File: config.mk
export PLATFORM = asap7
export DESIGN_NAME = cache_refill_ctrl
export DESIGN_NICKNAME = d
export VERILOG_FILES = /design/src/rtl/cache_refill_ctrl.sv
export SDC_FILE = /design/constraint.sdc
export NUM_CORES = 1
export LEC_CHECK = 0
export BUFFER_PORTS_ARGS = -buffer_cell BUFx2_ASAP7_75t_R
export CAP_MARGIN = 0
export CORE_UTILIZATION = 52
export CORNER = BC
export CTS_BUF_LIST = BUFx8_ASAP7_75t_R BUFx16f_ASAP7_75t_R
export CTS_CLUSTER_SIZE = 30
export DETAILED_ROUTE_END_ITERATION = 10
export PLACE_DENSITY = 0.83
export SKIP_LAST_GASP = 1
export SLEW_MARGIN = 30
export SYNTH_ARGS = -nofsm -noshare
export SYNTH_HDL_FRONTEND = slang
export SYNTH_SLANG_ARGS = --single-unit
File: constraint.sdc
# times in ps, capacitances in fF
create_clock -name clk -period 260 [get_ports clk]
set_clock_uncertainty 10 [all_clocks]
set_input_delay 13 -clock clk [delete_from_list [all_inputs] [get_ports clk]]
set_output_delay 13 -clock clk [all_outputs]
set_load 2 [all_outputs]
File: src/rtl/cache_refill_ctrl.sv
// Miss-handling and write-through controller between the CPU port, the data cache and memory.
// Read hits complete combinationally; misses and stores go through memory with a wait timeout.
module cache_refill_ctrl #(
  parameter int TIMEOUT_CYCLES = 255
) (
  input  logic        clk,
  input  logic        rst,
  input  logic        cpu_req,
  input  logic        cpu_we,
  input  logic [31:0] cpu_addr,
  input  logic [31:0] cpu_wdata,
  output logic        cpu_ready,
  output logic        cpu_err,
  output logic [31:0] cpu_rdata,
  output logic [31:0] cache_addr,
  output logic [31:0] cache_wdata,
  output logic        cache_we,
  input  logic [31:0] cache_rdata,
  input  logic        cache_hit,
  output logic        mem_req,
  output logic        mem_we,
  output logic [31:0] mem_addr,
  output logic [31:0] mem_wdata,
  input  logic        mem_ack,
  input  logic [31:0] mem_rdata,
  output logic [31:0] hit_cnt,
  output logic [31:0] miss_cnt
);

  localparam int CNT_W = (TIMEOUT_CYCLES > 1) ? $clog2(TIMEOUT_CYCLES) : 1;
  localparam logic [CNT_W-1:0] WAIT_LIMIT = CNT_W'(TIMEOUT_CYCLES - 1);

  typedef enum logic [2:0] {
    S_IDLE, S_MEM_RD, S_MEM_WR, S_FILL, S_WR_DONE, S_ERR
  } state_t;

  state_t           state_q, state_d;
  logic [31:0]      addr_q, addr_d;
  logic [31:0]      wdata_q, wdata_d;
  logic [31:0]      line_q, line_d;
  logic [CNT_W-1:0] wait_q, wait_d;
  logic [31:0]      hit_cnt_q, hit_cnt_d;
  logic [31:0]      miss_cnt_q, miss_cnt_d;

  always_ff @(posedge clk) begin
    if (rst) begin
      state_q    <= S_IDLE;
      addr_q     <= '0;
      wdata_q    <= '0;
      line_q     <= '0;
      wait_q     <= '0;
      hit_cnt_q  <= '0;
      miss_cnt_q <= '0;
    end else begin
      state_q    <= state_d;
      addr_q     <= addr_d;
      wdata_q    <= wdata_d;
      line_q     <= line_d;
      wait_q     <= wait_d;
      hit_cnt_q  <= hit_cnt_d;
      miss_cnt_q <= miss_cnt_d;
    end
  end

  always_comb begin
    state_d    = state_q;
    addr_d     = addr_q;
    wdata_d    = wdata_q;
    line_d     = line_q;
    wait_d     = wait_q;
    hit_cnt_d  = hit_cnt_q;
    miss_cnt_d = miss_cnt_q;
    case (state_q)
      S_IDLE: begin
        if (cpu_req) begin
          if (cpu_we) begin
            addr_d  = cpu_addr;
            wdata_d = cpu_wdata;
            wait_d  = '0;
            state_d = S_MEM_WR;
          end else if (cache_hit) begin
            hit_cnt_d = hit_cnt_q + 32'd1;
          end else begin
            addr_d     = cpu_addr;
            miss_cnt_d = miss_cnt_q + 32'd1;
            wait_d     = '0;
            state_d    = S_MEM_RD;
          end
        end
      end
      // An ack arriving on the limit cycle takes priority over the timeout.
      S_MEM_RD: begin
        if (mem_ack) begin
          line_d  = mem_rdata;
          state_d = S_FILL;
        end else if (wait_q == WAIT_LIMIT) begin
          state_d = S_ERR;
        end else begin
          wait_d = wait_q + 1'b1;
        end
      end
      S_MEM_WR: begin
        if (mem_ack) begin
          state_d = S_WR_DONE;
        end else if (wait_q == WAIT_LIMIT) begin
          state_d = S_ERR;
        end else begin
          wait_d = wait_q + 1'b1;
        end
      end
      default: state_d = S_IDLE;
    endcase
  end

  always_comb begin
    cpu_ready   = 1'b0;
    cpu_err     = 1'b0;
    cpu_rdata   = '0;
    cache_addr  = addr_q;
    cache_wdata = wdata_q;
    cache_we    = 1'b0;
    mem_req     = 1'b0;
    mem_we      = 1'b0;
    mem_addr    = addr_q;
    mem_wdata   = wdata_q;
    case (state_q)
      S_IDLE: begin
        cache_addr = cpu_addr;
        cpu_rdata  = cache_rdata;
        cpu_ready  = cpu_req & ~cpu_we & cache_hit;
      end
      S_MEM_RD: mem_req = 1'b1;
      S_MEM_WR: begin
        mem_req = 1'b1;
        mem_we  = 1'b1;
      end
      S_FILL: begin
        cache_we    = 1'b1;
        cache_wdata = line_q;
        cpu_ready   = 1'b1;
        cpu_rdata   = line_q;
      end
      S_WR_DONE: begin
        cache_we  = 1'b1;
        cpu_ready = 1'b1;
      end
      S_ERR: begin
        cpu_ready = 1'b1;
        cpu_err   = 1'b1;
      end
      default: ;
    endcase
    // Reset suppresses every strobe, including the combinational hit path.
    if (rst) begin
      cpu_ready = 1'b0;
      cpu_err   = 1'b0;
      cache_we  = 1'b0;
      mem_req   = 1'b0;
      mem_we    = 1'b0;
    end
  end

  assign hit_cnt  = hit_cnt_q;
  assign miss_cnt = miss_cnt_q;

endmodule

After elaboration in Yosys (flattened, before gate mapping)
Cells that the tools add are included.
W data, S select, Z words.
Cells by class
  bitwise logic cells: 4
  add/sub/neg operators: 3
  multiplexer cells: 28
  reduce and logical (&&, ||, !) cells: 12
  equality and inequality tests: 11
Operators with widths (count)
  $mux W32: 4
  $add A32 B1 Y32 const B: 2
  $pmux W32 S2: 1
  $mux W8: 5
  $mux W3: 6
  $pmux W8 S2: 1
  $mux W1: 9
  $pmux W3 S3: 1
  $add A8 B1 Y8 const B: 1
  $eq A8 B8 Y1 const B: 1
  $ne A2 B2 Y1 const B: 4
  $reduce_and A4 Y1: 2
  $eq A3 B2 Y1 const B: 2
  $eq A3 B3 Y1 const B: 2
  $reduce_and A3 Y1: 2
  $reduce_and A5 Y1: 1
  $reduce_and A2 Y1: 2
  $reduce_or A2 Y1: 2
  $eq A3 B1 Y1 const B: 1
  $logic_not A3 Y1: 1
  $ne A3 B3 Y1 const B: 1
  $reduce_or A3 Y1: 1
  $and A1 B1 Y1: 2
  $not A1 Y1: 2
  other kinds (2): 2
Word-level totals
  flip-flop bits (word level): 171
  bits of input ports: 134
  output and inout bits: 229
  word-level logic and storage cells: 65

Depth between registers and ports, before layout
Gate-level depths: netlist (run 1).
  depth in word-level cells: 5
  depth in mapped cells: 7
  depth with buffers taken out: 5

Worst setup path after synthesis (run 1)
OpenSTA, ideal clock, no wires.
  kind: flip-flop to flip-flop
  from: register miss_cnt_q[7], in the netlist miss_cnt[7]
  to: register miss_cnt_q[22], in the netlist miss_cnt[22]
  required time: 234.8 ps
  stages on the path, launching flop included: 7
  slack: 37.9 ps
  arrival time: 196.9 ps
  buffers on the path: 1
  clock period less this slack: 222.1 ps
  library setup time: 15.2 ps
  cell sequence: DFFHQNx1 -> OR4x1 -> OR4x1 -> OR5x1 -> BUFx6f -> OAI21x1 -> AND3x2
Between the ends
  word-level cells in the longest chain between the ends: 1
RTL lines
  start, declared: RTL line 43  | logic [31:0] miss_cnt_q, miss_cnt_d;
  start signal, assigned: RTL line 61  | miss_cnt_q <= miss_cnt_d;
  $add A32 B1 Y32: RTL line 85  | miss_cnt_d = miss_cnt_q + 32'd1;
Every way passes these cells.
A chain may end at the register's enable or synchronous reset.

Final worst setup path (run 1)
  from: register state_q[2]
  to: output cpu_rdata[1]
Between the ends
  word-level cells in the longest chain between the ends: 2
  elaborated cells on any way between the ends: 3
  classes of those cells: 1 x eq/ne; 1 x mux; 1 x reduce/logical
RTL lines
  start, declared: RTL line 37  | state_t state_q, state_d;
  start signal, assigned: RTL line 55  | state_q <= state_d;
  $eq A3 B2 Y1 / $logic_not A3 Y1 (equally long branches): RTL line 126  | case (state_q)
  $pmux W32 S2 *: RTL line 126
  end, declared: RTL line 14  | output logic [31:0] cpu_rdata,
Every way passes the cells marked *; elsewhere a longest branch is shown, timed or not.

==> impl_metrics.ini, run 1 <==
[power_and_ir_drop]
leakage_nw = 133
p_per_area_nw_per_um2 = 16000
vdd_drop_max_v = 0.00755

[grt]
grt_max_degree = 69
gr-total-overflow = 0
grt_pass1_vias = 12700
grt.total_usage_pct = 15.3
grt_pass1_wl_um = 6490

[yosys]
yosysSeqAreaShare_pct = 37.5
synth-seq-cells = 171
synth_warnings = 1
synth_cells = 1093
synth_cell_types = 34
synth_nets = 1227
syn_avg_cell_area_um2 = 0.122
netlist_area_um2 = 133

[worst_hold_path]
hp-class = primary input to flip-flop

[worst_setup_path]
critPathMaxFanout = 34
critPathLaunchType = flip-flop
cp_data_required_time_ps = 237
end_kind = output pin
path_class = flip-flop to output pin
arrival_ps = 238

[route]
totalWireLength_um = 4500
m3WireLength_um = 2260
drc = 0
wirelength_m2_um = 1360
m4_length_um = 646
wl_per_cell_um = 2.37
viasPerCell = 7.20
vias = 13700
first_pass_iters = 4
drt_iter0_markers = 253
ant_nets = 0

[finish]
nets = 1904
multi_input_area_um2 = 70.1
utilization_pct = 78.1
antenna_cells = 0
synthToLayoutAreaGrowth_pct = 46.6
regArea_um2 = 49.9
drive_above_1_share_pct = 60.3
fillers = 983

[sta]
max_freq_mhz = 3840
tightest_slew_ps = 95.7
setup_viol = 1
tns_ps = -0.683
finalWorstSetupSlack_ps = -0.683
hold_ws_ps = 0.791
relSlewSlack_pct = 70.1
hold_viol_final = 0
slew_viol_final = 0
rsz0062_at_grt = yes
min_period_ps = 261
post-route-period-util_pct = 100

[die]
die_w_um = 18.0
die_h_um = 18.0
die_area_um2 = 324
io_pins = 363
core_um2 = 249
start_util_pct = 53.3
row_count = 58

[outcome]
failed_checks = negative setup slack
status = finished, violations left

[clock_tree]
clk_latency_ps = 62
numCtsBuffers = 17
clkTransAtPathRegs_ps = 11
cts_buffer_depth = 2
root_buffer = BUFx8
clock-sinks = 171
cts_tree = built
h-tree-depth = 4

[place]
place_congestion = 0.560
io_buffer_count = 362
dp_hpwl_um = 2650

[run]
drv_cap = 0
[Yosys cell counts (all sizes together)]
master | count | area, um^2
OAI22 | 1 | 0.146
OR3 | 52 | 4.58
OR4 | 44 | 4.49
AND3 | 38 | 3.38
AO31 | 2 | 0.467
AND4 | 5 | 0.510
DFFHQN | 171 | 49.9
OR2 | 47 | 4.11
OA21 | 73 | 7.45
NOR2 | 7 | 0.612
AND2 | 33 | 2.89
NOR3 | 2 | 0.321
INV | 178 | 7.79
AO21 | 37 | 3.24
NAND2 | 110 | 9.62
OA211 | 101 | 11.8
BUF | 77 | 5.96
OR5 | 18 | 2.11
AOI21 | 1 | 0.117
XNOR2 | 32 | 5.26
XOR2 | 1 | 0.160
AO32 | 3 | 0.350
AOI22 | 1 | 0.146
AOI211 | 3 | 0.525
AO22 | 32 | 4.20
OAI21 | 23 | 2.68
NAND3 | 1 | 0.160
[routing by layer]
metal	part of all wire (%)	global-route usage, %
M2	30	31.6
M3	50	32.7
M4	14	5.28
M5	5.3	5.00
M6	0	0
M7	0	0
[through the flow]
step | area, um^2 | total power (W) | setup WS (ps) | instances
after floorplan | 133 | 0.00155 | 37.9 | 1093
after global placement | 160 | 0.00174 | 20.9 | 1525
after detailed placement | 160 | 0.00175 | 18.1 | 1525
after CTS | 191 | 0.00306 | 2.05 | 1874
after global routing | 195 | 0.00317 | -3.25 | 1899
final | 195 | 0.00311 | -0.683 | 1899
[final cells by class]
type | instances | share of cell area [%]
Timing Repair Buffer | 733 | 28.8
Tap cell | 116 | 1.74
Inverter | 178 | 4.03
Clock buffer | 21 | 3.38
Clock inverter | 11 | 0.464
Sequential cell | 171 | 25.6
Multi-Input combinational cell | 669 | 36.0
[cell usage in the layout, fill, tap and decap left out, types with 9 or more instances in the layout]
cell type	n
NAND2x1	110
AO22x1	19
OR3x1	49
OR5x1	17
OA21x2	73
BUFx2	679
XNOR2x2	23
DFFHQNx1	169
AND2x2	33
BUFx16f	21
INVx1	177
BUFx3	29
AO21x1	37
AND3x1	32
OA211x2	101
OAI21x1	23
OR2x2	47
XNOR2x1	9
OR4x1	43
BUFx6f	11
AO22x2	13
[report_power, final]
| part | switching (W) | internal (W) | total [W] |
|---|---|---|---|
| combinational | 0.000360 | 0.000435 | 0.000795 |
| clock | 0.000467 | 0.000747 | 0.00121 |
| sequential | 0.0000394 | 0.00107 | 0.00111 |
| total | 0.000866 | 0.00225 | 0.00311 |
[flip-flops by register name, indices dropped and copies added (netlist names)]
register,cells
mem_wdata,32
mem_addr,32
wait_q,8
hit_cnt,32
state_q,3
miss_cnt,32
line_q,32
[cells by family after synthesis]
kind of cell    count (synthesis)  synth area share, %
simple gates                  357                 24.7
compound gates                277                 23.4
buf+inv                       255                 10.3
flops                         171                 37.5
xor+xnor                       33                 4.08
[worst max-delay path, stage by stage (launching register included)]
cell and delay (ps):
DFFHQNx2 54, BUFx12f 19, AND3x4 19, BUFx16f 17, AO22x2 33, BUFx2 16
[worst paths after layout]
check | slack [ps] | cells after the start | to | start
hold reg to reg | 36 | 1 | wait_q[1]$_SDFFE_PP0P_ | wait_q[1]$_SDFFE_PP0P_
hold / removal | 0.8 | 5 | mem_wdata[19]$_SDFFE_PP0P_ | cpu_wdata[19]
setup / recovery | -0.7 | 5 | cpu_rdata[1] | state_q[2]$_SDFFE_PP0P_
setup reg to reg | 12 | 8 | state_q[0]$_SDFFE_PP0P_ | wait_q[4]$_SDFFE_PP0P_
[timing repair]
item | 4_1_cts | 5_1_grt
pin swaps | 1 | 10
setup buffers | 3 | 12
hold buffers | 313 | 5
hold endpoints to repair | 113 | 5
endpoints found under the setup margin | 97 | 91
cloned | 1 | 8
gates resized for setup | 10 | 38
(Power assumes the default switching activity.)
==> run 2, diff against run 1 <==
CELL_PAD_IN_SITES_DETAIL_PLACEMENT = 1   (was unset)
CELL_PAD_IN_SITES_GLOBAL_PLACEMENT = 1   (was unset)
CORE_UTILIZATION = 39   (was 52)
PLACE_DENSITY = unset   (was 0.83)
PLACE_DENSITY_LB_ADDON = 0.1   (was unset)
==> impl_metrics.ini, run 2 (synthesis results as in run 1) <==
[sta]
max_freq_mhz = 3650
hold_viol_final = 0
rsz0062_at_grt = yes
finalWorstSetupSlack_ps = -14.1
setup_viol = 23
min_period_ps = 274
relSlewSlack_pct = 59.1
hold_ws_ps = 0.761
slew_viol_final = 0
post-route-period-util_pct = 105
tightest_slew_ps = 131

[route]
first_pass_iters = 3
totalWireLength_um = 4400
drc = 0
viasPerCell = 6.75
drt_iter0_markers = 221
m3WireLength_um = 2140
ant_nets = 0
wirelength_m2_um = 1600
vias = 13200
wl_per_cell_um = 2.25
m4_length_um = 443

[die]
die_area_um2 = 419
die_w_um = 20.5
io_pins = 363
core_um2 = 338
die_h_um = 20.5
row_count = 68
start_util_pct = 39.3

[clock_tree]
root_buffer = BUFx8
h-tree-depth = 4
cts_tree = built
cts_buffer_depth = 2
clk_latency_ps = 60
clock-sinks = 171
numCtsBuffers = 17
clkTransAtPathRegs_ps = 11

[outcome]
failed_checks = negative setup slack
status = finished, violations left

[finish]
nets = 1938
synthToLayoutAreaGrowth_pct = 47.4
fin_area_um2 = 196
utilization_pct = 58.0
fin_cells = 1952
final_cell_mix = BUFx2 (718), INVx1 (180), DFFHQNx1 (169), NAND2x1 (109), OA211x2 (101)
antenna_cells = 0
drive_above_1_share_pct = 60.6
mostFrequentLayoutCell = BUFx2

[worst_setup_path]
r2r_start = state_q[0]$_SDFFE_PP0P_
path_class = flip-flop to output pin
cp_data_required_time_ps = 237
cpPeakStageDelay_ps = 51
crit_chain = BUFx10 -> AND3x1 -> BUFx10 -> AO22x2 -> BUFx2
r2r-end = mem_wdata[31]$_SDFFE_PP0P_
critPathLaunchType = flip-flop
rrSetupSlack_ps = 12
arrival_ps = 251
critPathMaxFanout = 42
reg2reg_depth = 8
critical-path-top-delay-family = buffers and inverters
critPathMostFrequentCell = BUFx10
worst_path_max_delay_cell = DFFHQNx2
cp_num_buf_inv = 3
end_kind = output pin

[power_and_ir_drop]
leakage_nw = 132
p_per_area_nw_per_um2 = 15100
vdd_drop_max_v = 0.00827

[place]
placed_cells = 1551
postPlaceCellArea_um2 = 161
dp_hpwl_um = 2820
io_buffer_count = 362
place_congestion = 0.578

[grt]
grt_pass1_vias = 12500
gr-total-overflow = 0
grt.total_usage_pct = 11.8
grt_max_degree = 51
grt_pass1_wl_um = 6360

[worst_hold_path]
min-delay-start = mem_rdata[23]
hp-class = primary input to flip-flop
whs_endpoint = line_q[23]$_SDFFE_PP0P_
hold_depth = 5

[run]
drv_cap = 0
-- run 2: changes by cell type in the layout (fill, tap and decap cells not counted), moves of 4 or more --
cell and delta:
BUFx2 +39, AO22x1 +5, AO22x2 -5, BUFx16f -5, INVx6 -4
-- run 2: area by class of cell --
type,count,area (um^2)
fill,2720,142
multi-input combinational,667,69.8
timing repair buffer,769,58.1
sequential,171,49.9
inverter,178,7.84
clock buffer,19,5.66
tap,136,3.97
clock inverter,12,0.729
-- run 2: report_power, final --
part | internal [W] | leakage (nW) | switching [W] | total [W]
Combinational | 0.000442 | 97.6 | 0.000351 | 0.000793
Sequential | 0.00107 | 28.1 | 0.0000364 | 0.00110
Clock | 0.000637 | 6.10 | 0.000429 | 0.00107
-- run 2: worst max path at each step --
stage                        startpoint                   endpoint  depth (start not counted)
2_1_floorplan  miss_cnt[7]$_SDFFE_PP0P_  miss_cnt[22]$_SDFFE_PP0P_                          6
3_3_place_gp   miss_cnt[8]$_SDFFE_PP0P_  miss_cnt[24]$_SDFFE_PP0P_                          5
3_5_place_dp   miss_cnt[8]$_SDFFE_PP0P_  miss_cnt[22]$_SDFFE_PP0P_                          5
4_1_cts         state_q[1]$_SDFFE_PP0P_              cache_addr[0]                          5
5_1_grt         state_q[2]$_SDFFE_PP0P_               cpu_rdata[0]                          5
6_report        state_q[2]$_SDFFE_PP0P_               cpu_rdata[0]                          5
-- run 2: worst register-to-register path, stage delays in order, from the launching register on --
cell	delay [ps]
DFFHQNx1	41
BUFx3	18
NAND3x2	10
BUFx3	17
OR3x2	28
BUFx6f	19
NAND2x1	61
OA211x2	23
BUFx2	14
-- run 2: what timing repair did --
item / CTS / global route
hold endpoints to repair: 112 / 38
gates cloned: 1 / 2
resized for setup: 17 / 21
setup buffers: 2 / 9
pin swaps: 1 / 11
hold buffers: 318 / 38
endpoints found under the setup margin: 97 / 76
-- run 2: stage by stage --
stage | TNS (ps) | setup slack, ps | total power [W]
after floorplan | 0 | 37.9 | 0.00155
after global placement | 0 | 24.5 | 0.00176
after detailed placement | 0 | 22.5 | 0.00176
after CTS | 0 | 0.836 | 0.00293
after global routing | -320 | -15.8 | 0.00304
final | -174 | -14.1 | 0.00296
-- run 2: per-layer routing --
layer  vias up  share of wire, %  track usage (%)
M7           -              0.11                0
M6           2                 0                0
M2        7042                36             26.2
M1        5107                 -                -
M5           2               4.8             3.64
M3         797                49             24.0
M4         230                10             3.74
==> run 3, diff against run 2 <==
ABC_AREA = 1   (was unset)
CORE_UTILIZATION = 40   (was 39)
==> impl_metrics.ini, run 3 <==
[outcome]
status = finished clean

[worst_setup_path]
critPathMaxFanout = 21
arrival_ps = 234
cpPeakStageDelay_ps = 47
end_kind = output pin
rrSetupSlack_ps = 5
critPathLaunchType = flip-flop
crit_chain = BUFx6f -> NAND3x2 -> BUFx3 -> BUFx10 -> NOR2x1 -> AO21x1 -> BUFx2
cp_data_required_time_ps = 237
path_class = flip-flop to output pin
worst_path_max_delay_cell = DFFHQNx2

[clock_tree]
h-tree-depth = 4
cts_buffer_depth = 2
clock-sinks = 171
cts_tree = built
clk_latency_ps = 62
numCtsBuffers = 17
root_buffer = BUFx8
clkTransAtPathRegs_ps = 11

[power_and_ir_drop]
p_per_area_nw_per_um2 = 14400
leakage_nw = 135
vdd_drop_max_v = 0.00672
power_w = 0.00309

[route]
vias = 14300
drc = 0
totalWireLength_um = 4940
first_pass_iters = 4
viasPerCell = 6.55
wl_per_cell_um = 2.26
drt_iter0_markers = 208
ant_nets = 0

[place]
dp_hpwl_um = 3220
io_buffer_count = 362
pre_cts_ws_ps = 10.4
place_congestion = 0.568

[die]
start_util_pct = 40.6
die_w_um = 21.4
die_area_um2 = 459
die_h_um = 21.4
io_pins = 363
row_count = 71
core_um2 = 372

[run]
drv_cap = 0

[sta]
post-route-period-util_pct = 98.8
hold_viol_final = 0
tightest_slew_ps = 107
finalWorstSetupSlack_ps = 3.03
rsz0062_at_grt = yes
min_period_ps = 257
relSlewSlack_pct = 66.7
slew_viol_final = 0
max_freq_mhz = 3890
setup_viol = 0

[yosys]
syn_avg_cell_area_um2 = 0.113
synth-seq-cells = 171
ys.flop_type = DFFHQNx1
synth_cells = 1338
synth_area_leaders = DFFHQNx1 (33%), NAND2x1 (11%), NOR2x1 (9.6%), AO21x1 (6.9%), INVx1 (6.9%)
yosysSeqAreaShare_pct = 33.0
synth.top_cell.area_share_pct = 33.0
yosysTopAreaCell = DFFHQNx1
synth.most_common_cell = INVx1
synth_cell_types = 30
synth_commonest_cells = INVx1 (237), NAND2x1 (191), DFFHQNx1 (171), NOR2x1 (165), AO21x1 (119)
netlist_area_um2 = 151
synth_warnings = 1
synth_nets = 1472
async_reset_ff_share_pct = 0

[finish]
multi_input_area_um2 = 85.5
drive_above_1_share_pct = 48.9
synthToLayoutAreaGrowth_pct = 42.5
antenna_cells = 0
nets = 2169
mostFrequentLayoutCell = BUFx2
final_cell_mix = BUFx2 (703), INVx1 (235), NAND2x1 (191), DFFHQNx1 (168), NOR2x1 (158)
utilization_pct = 57.9
fillers = 3045
regArea_um2 = 49.9

[grt]
use_m4_pct = 4.77
gr-total-overflow = 0
use_m2_pct = 25.8
grt_pass1_wl_um = 7480
grtUsagem3_pct = 27.2
grt.total_usage_pct = 12.7
busiest_layer = M3
grt_pass1_vias = 14300
grt_max_degree = 52

[worst_hold_path]
hp-class = primary input to flip-flop
[run 3: final timing paths]
path,start,end,cells past startpoint
setup reg to reg,state_q[2]$_SDFFE_PP0P_,mem_wdata[8]$_SDFFE_PP0P_,9
hold / removal,cpu_addr[27],mem_addr[27]$_SDFFE_PP0P_,6
hold reg to reg,miss_cnt[3]$_SDFFE_PP0P_,miss_cnt[3]$_SDFFE_PP0P_,1
setup / recovery,state_q[2]$_SDFFE_PP0P_,cache_addr[31],7
[run 3: logic make-up after synthesis]
group	synth area share (%)
AOI/OAI and AO/OA	24.5
xor gates and xnor gates	0.319
buffers and inverters	10.8
DFF	33.0
and+or+nand+nor	31.4
[run 3: cell type report]
type | count | share of cell area [%]
multi-input cells | 851 | 39.8
repair buffers | 752 | 26.6
flip-flops and latches | 171 | 23.2
inverters | 242 | 5.00
clock buffers | 24 | 3.17
well taps | 142 | 1.93
clock inverters | 8 | 0.285
[run 3: critical path: cells and delay by family, from the launching register on]
| family | cells | cell delay (ps) |
|---|---|---|
| AO/OA/AOI/OAI | 1 | 16 |
| buffers and inverters | 4 | 74 |
| flip-flops | 1 | 47 |
| AND/OR/NAND/NOR | 2 | 27 |
[run 3: power breakdown]
group / total, W / switching, W / internal, W / leakage (nW)
sequential: 0.00109 / 0.0000244 / 0.00107 / 28.1
combinational: 0.000787 / 0.000391 / 0.000396 / 99.3
clock: 0.00121 / 0.000455 / 0.000757 / 7.21
total: 0.00309 / 0.000871 / 0.00222 / 135
[run 3: repair_timing]
action | in CTS | in global routing
pin swaps | 2 | 5
cloned | 0 | 4
endpoints found under the hold margin | 140 | 0
setup endpoints to repair | 98 | 81
setup buffers | 7 | 15
resized for setup | 15 | 24
hold buffers | 343 | 0
[run 3: stage by stage]
step | std cells | TNS [ps] | hold WS [ps] | instance area [um^2]
after floorplan | 1338 | 0 | 8.57 | 151
after global placement | 1790 | 0 | 20.3 | 178
after detailed placement | 1790 | 0 | 20.4 | 178
final | 2190 | 0 | 4.16 | 215
after CTS | 2172 | -6.61 | 0.0695 | 212
after global routing | 2190 | -34.0 | 1.95 | 215
[run 3: metal layers]
metal,wire (um),share of wire [%]
M2,1790,36
M3,2470,50
M4,453,9.2
M5,223,4.5
M6,0,0
M7,4,0.081
